===== src/rtl/xor4.sv =====
// 4-bit parity unit with a registered parity, a valid strobe, a running
// parity accumulator and a saturating count of odd-parity samples.
//
// Ports:
//   clk       - rising-edge clock for all registered state
//   rst_n     - asynchronous active-low reset of all registered state
//   x         - 4-bit data word
//   in_valid  - sample x on the next rising edge
//   clear     - synchronous clear of registered state, wins over in_valid
//   y         - combinational parity of x (zero latency, reset-independent)
//   y_q       - parity of the last accepted x
//   y_valid   - one-cycle strobe following each accepted sample
//   acc       - running XOR of accepted parities since reset or clear
//   ones_cnt  - saturating count of accepted odd-parity samples
module xor4 #(
  parameter int unsigned CNT_W = 8
) (
  input  logic             clk,
  input  logic             rst_n,
  input  logic [3:0]       x,
  input  logic             in_valid,
  input  logic             clear,
  output logic             y,
  output logic             y_q,
  output logic             y_valid,
  output logic             acc,
  output logic [CNT_W-1:0] ones_cnt
);

  localparam logic [CNT_W-1:0] CNT_MAX = {CNT_W{1'b1}};

  logic accept;

  // Parity path is purely combinational so it tracks x even in reset.
  assign y      = ^x;
  assign accept = in_valid & ~clear;

  // Registered parity, strobe, accumulator and saturating counter.
  always_ff @(posedge clk or negedge rst_n) begin
    if (!rst_n) begin
      y_q      <= 1'b0;
      y_valid  <= 1'b0;
      acc      <= 1'b0;
      ones_cnt <= '0;
    end else if (clear) begin
      y_q      <= 1'b0;
      y_valid  <= 1'b0;
      acc      <= 1'b0;
      ones_cnt <= '0;
    end else if (accept) begin
      y_q     <= y;
      y_valid <= 1'b1;
      acc     <= acc ^ y;
      // Hold at all-ones instead of wrapping.
      if (y && (ones_cnt != CNT_MAX)) begin
        ones_cnt <= ones_cnt + CNT_W'(1);
      end
    end else begin
      y_valid <= 1'b0;
    end
  end

endmodule


===== config.mk =====
export PLATFORM = ihp-sg13g2
export DESIGN_NAME = xor4
export DESIGN_NICKNAME = d
export VERILOG_FILES = /design/src/rtl/xor4.sv
export SDC_FILE = /design/constraint.sdc
export NUM_CORES = 1
export LEC_CHECK = 0
export BUFFER_PORTS_ARGS = -buffer_cell sg13g2_buf_2
export CORE_AREA = 18 18 81 84
export CTS_CLUSTER_DIAMETER = 50
export DETAILED_ROUTE_END_ITERATION = 12
export DIE_AREA = 0 0 99 102
export PLACE_DENSITY = 0.57
export SYNTH_ARGS = -nofsm -noshare
export SYNTH_HDL_FRONTEND = slang
export SYNTH_SLANG_ARGS = --single-unit

===== constraint.sdc =====
create_clock -name clk -period 1.2 [get_ports clk]
set_clock_uncertainty 0.05 [all_clocks]
set_input_delay 0.24 -clock clk [delete_from_list [all_inputs] [get_ports clk]]
set_output_delay 0.24 -clock clk [all_outputs]
set_load 0.05 [all_outputs]

# [Yosys cells after proc, flatten, opt, wreduce, memory -nomap -nowiden]
# Cells that the tools add are included.
[op_classes] eq_ne=1 addsub=1 n_div=0 n_bitwise=3 mux=9 n_shift=0 magnitude_cmp=0 n_mul=0 n_reduce_logical=5
[ops] operator="two-way mux 8 bit" count=3
[ops] operator="adder 8 x 1 -> 8 bit, second input constant" count=1
[ops] operator="inequality test 8 bit, second input constant" count=1
[ops] operator="two-way mux 1 bit" count=6
[ops] operator="nonzero test 2 bit" count=2
[ops] operator="XOR reduction 4 bit" count=1
[ops] operator="AND reduction 2 bit" count=1
[ops] operator="AND 1 bit" count=1
[ops] operator="logical AND 1 bit" count=1
[ops] operator="NOT 1 bit" count=1
[ops] operator="bitwise XOR 1 bit" count=1
[word_totals] reg_bits=11 output_inout_bits=12 n_memories=0 ramBits=0 elab_cells=23 mem_bits_ro=0 latch_bits=0 in_bits=8

# [Logic depth before layout (Yosys ltp)]
# Gate-level depths: netlist of run 1.
[logic_depth] ltp_word=5 mapped_depth=5

# [Worst setup path before layout of run 1]
# Ideal clock, no wire load.
[synth_timing] path_type="register to register" from="register ones_cnt[0]" to="register ones_cnt[5]" path_slack_ps=69 stages_incl_launch_ff=5 path_buffers=0 t_arrival_ps=943 setup_time_ps=138 cell_sequence="dfrbpq_1 -> and4_1 -> and2_1 -> nand3_1 -> a221oi_1"
[synth_between] elab_chain_len=4
[synth_lines] item="start: declaration" line="27" rtl="output logic [CNT_W-1:0] ones_cnt"
[synth_lines] item="start signal: assignment" line="56" rtl="ones_cnt <= ones_cnt + CNT_W'(1);"
[synth_lines] item="adder 8 x 1 -> 8 bit / inequality test 8 bit (equally long branches)" line="56, 55"
[synth_lines] item="two-way mux 8 bit / logical AND 1 bit (equally long branches)" line="55" rtl="if (y && (ones_cnt != CNT_MAX)) begin"
[synth_lines] item="two-way mux 8 bit / nonzero test 2 bit (equally long branches)"
[synth_lines] item="two-way mux 8 bit / AND reduction 2 bit (equally long branches)"
# Several ways; a longest one is shown, not always the timed one. The select of a mux whose other input is x is not followed.
# A chain may end at the register's enable or synchronous reset.

# [Final worst setup path of run 1]
[layout_timing] from="input port x[2]" to="output port y"
[layout_between] elab_chain_len=1
[layout_lines] item="start: declaration" line="20" rtl="input logic [3:0] x,"
[layout_lines] item="XOR reduction 4 bit" line="35" rtl="assign y = ^x;"
[layout_lines] item="end: declaration" line="23" rtl="output logic y,"
# No other way between the ends.

==> results of run 1 <==
## metal layers
layer   vias to the layer above  share of wire  track usage
Metal1                      289              -            -
Metal2                      229           0.52       0.0823
Metal4                        0          0.022            0
Metal5                        -              0            0
Metal3                       11           0.46       0.0487
## worst max-delay path, cell delays in order
cell and delay (ns):
buf_2 0.06, xor2_1 0.11, xnor2_1 0.10, buf_2 0.13
buf_2 0.16
## worst min-delay path by stage
stage	start	end	slack, ns	cells past startpoint
3_3_place_gp	ones_cnt[2]	ones_cnt[2]	0.27	2
2_1_floorplan	rst_n	acc	0.29	0
5_1_grt	clear	ones_cnt[2]	0.18	2
3_5_place_dp	ones_cnt[2]	ones_cnt[2]	0.27	2
4_1_cts	clear	ones_cnt[2]	0.18	2
6_report	clear	ones_cnt[2]	0.19	2
## placed cells by master (no fill, tap or decap)
master and count:
a21oi_1 5, a221oi_1 2, and2_1 3, and3_1 1
and4_1 2, buf_1 7, buf_2 23, dfrbpq_1 11
inv_1 4, mux2_1 5, nand2_1 1, nand2b_1 1
nand3_1 3, nand4_1 7, nor2_1 4, nor2b_1 8
nor3_1 1, xnor2_1 2, xor2_1 1
## sequential cells by signal, indices dropped and copies added, names as in the netlist
| signal | flops |
|---|---|
| y_valid | 1 |
| acc | 1 |
| ones_cnt | 8 |
| y_q | 1 |
## area by class of cell
cell class	instances	share of cell area
sequential	11	0.406
clock inverter	1	0.00410
timing repair buffer	27	0.175
clock buffer	3	0.0205
multi-input combinational	46	0.383
inverter	3	0.0123
## metrics by stage
stage	std cells	util	setup slack, ns
floorplan	63	-	0.0687
global placement	87	0.323	0.0306
detailed placement	87	0.323	0.00617
CTS	91	0.331	0.111
global route	91	0.331	0.0605
finish	91	0.331	0.114
## cell usage after synthesis
master / number
nor2b_1: 8
and2_1: 3
dfrbpq_1: 11
xor2_1: 1
inv_1: 3
and3_1: 1
nand3_1: 3
nand2_1: 1
a221oi_1: 2
a21oi_1: 5
xnor2_1: 2
buf_8: 2
nor3_1: 1
nor2_1: 4
nand4_1: 7
and4_1: 2
nand2b_1: 1
mux2_1: 5
buf_1: 1
## logic make-up (layout without fill, tap and decap cells)
group,Yosys count,after routing,synth area share
AO/OA/AOI/OAI,7,7,0.0666
flip-flops,11,11,0.482
multiplexers,5,5,0.0812
buffers and inverters,6,34,0.0633
AND/OR/NAND/NOR,31,31,0.268
XOR/XNOR,3,3,0.0390
## power groups by stage
stage               clock, mW  sequential, mW  combinational [mW]
finish                  0.127           0.519               0.138
global route            0.150           0.518               0.147
CTS                     0.134           0.518               0.139
detailed placement          0           0.528               0.139
global placement            0           0.528               0.137
floorplan                   0           0.556              0.0750
==> metrics.yaml, run 1 <==
crit_path_start: "x[2]"
wl_metal2_microns: 1150
worst_pin_slew_ns: 0.142
slew_headroom: 0.944
drv_fanout: 0
hold_path.class: "input port to flip-flop"
rr_endpoint: "ones_cnt[5]"
required_ns: 0.91
timing.final.crit_share: 0.905
die-area_sq_um: 10100
htree_levels: 1
coreArea_sq_um: 4010
route.metal3.wl_microns: 1010
post_dp_cell_area_sq_um: 1300
syn_area_sq_um: 1120
synth_largest_area_cell: "dfrbpq_1"
pwr-share-seq: 0.662
ir_drop_mv: 2.14
multiInputGateArea_sq_um: 508
fin_nets: 100
antenna_found_initial: 0
port_buffers: 19
num_antenna_cells: 0
wl_metal4_microns: 49
dp_hpwl_microns: 1770
synthCells: 63
status: "finished, final reports clean"
p_comb_frac: 0.176
post_drt_wl_per_cell_microns: 24.3
finalPower_mw: 0.784
crit_type: "input port to output pin"
clk_path_buf_depth: 2
r2r-start: "ones_cnt[1]"
grt_max_degree: 9
syn_to_final_growth_pct: 18.8
setup_viol: 0
avgViaCountPerCell: 5.81
yosys_warnings: 1
cts_resized: 0
insertion_delay_ns: 0.16
powerDensity_nw_per_um2: 590
nWellTaps: 0
power_leakage_nw: 171
period_needed_ns: 1.09
regToRegSetupSlack_ns: 0.17
fill_cells: 271
fin_hold_ws_ns: 0.189
yosysSeqAreaShare: 0.482
cts_setup_buffers: 0
dieHeight_microns: 102
final_area_sq_um: 1330
gp_congestion: 0.511
ios: 20
seq_area_sq_um: 539
final_hold_viol_count: 0
max_freq_mhz: 921
ctsHoldBuffers: 0
worst_setup_path_start_kind: "input port"
routed-via-count: 529
internal_power_mw: 0.618
synth_cell_types: 19
clkPwrFrac: 0.162
r2r_cells: 4
switchingPower_mw: 0.166
syn_area_per_cell_sq_um: 17.7
swShare: 0.212
clock_sinks: 11
initial_core_util: 0.279
first_iter_violations: 46
clk_pin_slew_worst_paths_ns: 0.06
cts_buffers: 3
endpoint_kind: "output pin"
drtPass1Iterations: 4
fin_tns_setup_ns: 0
first_global_vias: 571
grt_util_all_layers: 0.0319
syn-num-nets: 71
fp-row-count: 17
synth_area_leaders: "dfrbpq_1, mux2_1, nand4_1, nor2b_1, buf_8"
endpoint: "y"
arrival_ns: 0.80
grt_pass1_wl_microns: 3490
synth.top_cell.area_share: 0.482
ant_nets: 0
clockRootBuffer: "buf_2"
final_layout_size_suffix_gt1_frac: 0.253
rsz0062_at_grt: "no"
die_w_microns: 99
grt_overflow: 0
tritoncts: "built"
crit_fanout: 8
drv_slew: 0
ys_seq_elements: 11
maxCapViolCount: 0
wl_microns: 2210
drc_errors: 0
Power figures use the tool's default switching activity.
==> run 2, diff against run 1 <==
BUFFER_PORTS_ARGS = not set   (was -buffer_cell sg13g2_buf_2)
DONT_BUFFER_PORTS = 1   (was not set)
PLACE_DENSITY = 0.51   (was 0.57)
REMOVE_ABC_BUFFERS = 1   (was not set)
SLEW_MARGIN = 20   (was not set)
==> run 2 against run 1 <==
Cell count decreased by 15%. First-iteration DRC count fell by 33%. Critical path depth decreased by 1. Flip-flop and latch count did not move. Utilization decreased by 3.4 points. Register-to-register slack worse by 0.04 ns. Global-route usage down 0.10 points. Routed wire length is 7.9% lower. Sequential power rose by 3%. Largest cell class unchanged.
==> metrics.yaml, run 2 (synthesis gave the netlist of run 1 again) <==
wl_microns: 2040  # -7.9%
port_buffers: 0  # -19
final_util: 0.297  # -0.0344
first_global_vias: 505  # -12%
worst_pin_slew_ns: 0.270  # +0.128 ns
grt_use_metal4: 0  # unchanged
insertion_delay_ns: 0.17  # about the same
ant_nets: 0  # unchanged
first_iter_violations: 31  # -33%
rsz0062_at_grt: "no"
grt_pass1_wl_microns: 3310  # -5.2%
drtPass1Iterations: 4  # unchanged
final_common_cell: "buf_1"
max_freq_mhz: 935  # +1.5%
max_stage_delay_ns: 0.25  # +0.09 ns
final_layout_size_suffix_gt1_frac: 0.0390  # -0.214
cts_buffers: 3  # unchanged
critPathBufInv: 0  # -3
htree_levels: 1  # unchanged
hold_path_depth: 1  # -1
r2r-start: "ones_cnt[1]"
post_dp_cell_area_sq_um: 1160  # -11%
clockRootBuffer: "buf_2"
cpLargestDelayFamily: "simple AND/OR/NAND/NOR gates"
tritoncts: "built"
grtUsagemetal3: 0.0509  # +0.00223
whs_endpoint: "ones_cnt[7]"
ir_drop_mv: 3.04  # +42%
fin_cells: 77  # -15%
period_needed_ns: 1.07  # -0.0163 ns
drv_slew: 0  # unchanged
powerDensity_nw_per_um2: 638  # +8.1%
crit_chain: "and4_1 -> and2_1 -> nand3_1 -> a221oi_1"
arrival_ns: 1.05  # +0.25 ns
required_ns: 1.18  # +0.27 ns
drv_fanout: 0  # unchanged
nWellTaps: 0  # unchanged
busiest_layer: "Metal2"
setup_viol: 0  # unchanged
final_area_sq_um: 1190  # -10%
fill_cells: 276  # +1.8%
cts_setup_buffers: 0  # unchanged
clk_pin_slew_worst_paths_ns: 0.08  # +0.02 ns
r2r_cells: 4  # unchanged
hold_path.class: "input port to flip-flop"
slowest_stage: "dfrbpq_1"
regToRegSetupSlack_ns: 0.13  # -0.04 ns
routed-via-count: 498  # -5.9%
initial_core_util: 0.279  # unchanged
die-area_sq_um: 10100  # unchanged
largest_reg_flops: 8  # unchanged
coreArea_sq_um: 4010  # unchanged
slew_headroom: 0.892  # -0.0511
fin_hold_ws_ns: 0.0611  # -0.128 ns
die_w_microns: 99  # unchanged
worst_setup_path_start_kind: "flip-flop"
final_hold_viol_count: 0  # unchanged
antenna_found_initial: 0  # unchanged
clk_path_buf_depth: 2  # unchanged
dp.cells: 73  # -16%
power_leakage_nw: 178  # +4.2%
avgViaCountPerCell: 6.47  # +11%
num_antenna_cells: 0  # unchanged
use_metal2: 0.0748  # -0.00752
final_cell_mix: "buf_1, dfrbpq_1, nor2b_1"
dp_hpwl_microns: 1610  # -9.0%
fin_nets: 86  # -14%
drc_errors: 0  # unchanged
hold_start: "clear"
grt_max_degree: 17  # +8
post_drt_wl_per_cell_microns: 26.4  # +8.9%
ctsHoldBuffers: 0  # unchanged
finalPower_mw: 0.760  # -3.1%
cts_resized: 0  # unchanged
dieHeight_microns: 102  # unchanged
timing.final.crit_share: 0.891  # -0.0136
fp-row-count: 17  # unchanged
crit_fanout: 6  # -2
regMostFlops: "ones_cnt"
gp_congestion: 0.521  # +1.9%
rr_endpoint: "ones_cnt[5]"
syn_to_final_growth_pct: 6.49
crit_type: "flip-flop to flip-flop"
clock_sinks: 11  # unchanged
grt_util_all_layers: 0.0309  # -0.00104
maxCapViolCount: 0  # unchanged
status: "finished, final reports clean"
cp_num_cells: 4  # -1
ios: 20  # unchanged
grt_overflow: 0  # unchanged
endpoint_kind: "flip-flop"
run 2: layer usage:
layer	up-vias	wire, microns
Metal2	228	1010
Metal1	261	-
Metal4	0	23
Metal5	-	0
Metal3	9	1010
run 2: how the worst max path moves through the flow:
stage                     start           to  slack, ns
global route        ones_cnt[1]  ones_cnt[5]       0.02
floorplan                  x[3]  ones_cnt[3]      -0.28
finish              ones_cnt[1]  ones_cnt[5]       0.13
CTS                 ones_cnt[1]  ones_cnt[5]       0.12
detailed placement         x[3]          acc       0.08
global placement           x[3]          acc       0.09
run 2: final cells by class:
type                    count  area, sq um  share of cell area
flip-flops and latches     11          539               0.453
multi-input cells          46          508               0.427
repair buffers             13         94.3              0.0793
clock buffers               3         27.2              0.0229
inverters                   3         16.3              0.0137
clock inverters             1         5.44             0.00457
run 2: power by group:
group / switching [mW] / total (mW) / internal, mW
clock network: 0.0818 / 0.135 / 0.0526
registers: 0.0226 / 0.535 / 0.512
logic: 0.0531 / 0.0905 / 0.0374
total: 0.158 / 0.760 / 0.602
run 2: per-stage QoR:
stage | worst slack [ns] | TNS [ns]
floorplan | -0.276 | -2.11
global placement | 0.0881 | 0
detailed placement | 0.0809 | 0
CTS | 0.123 | 0
global route | 0.0184 | 0
finish | 0.130 | 0
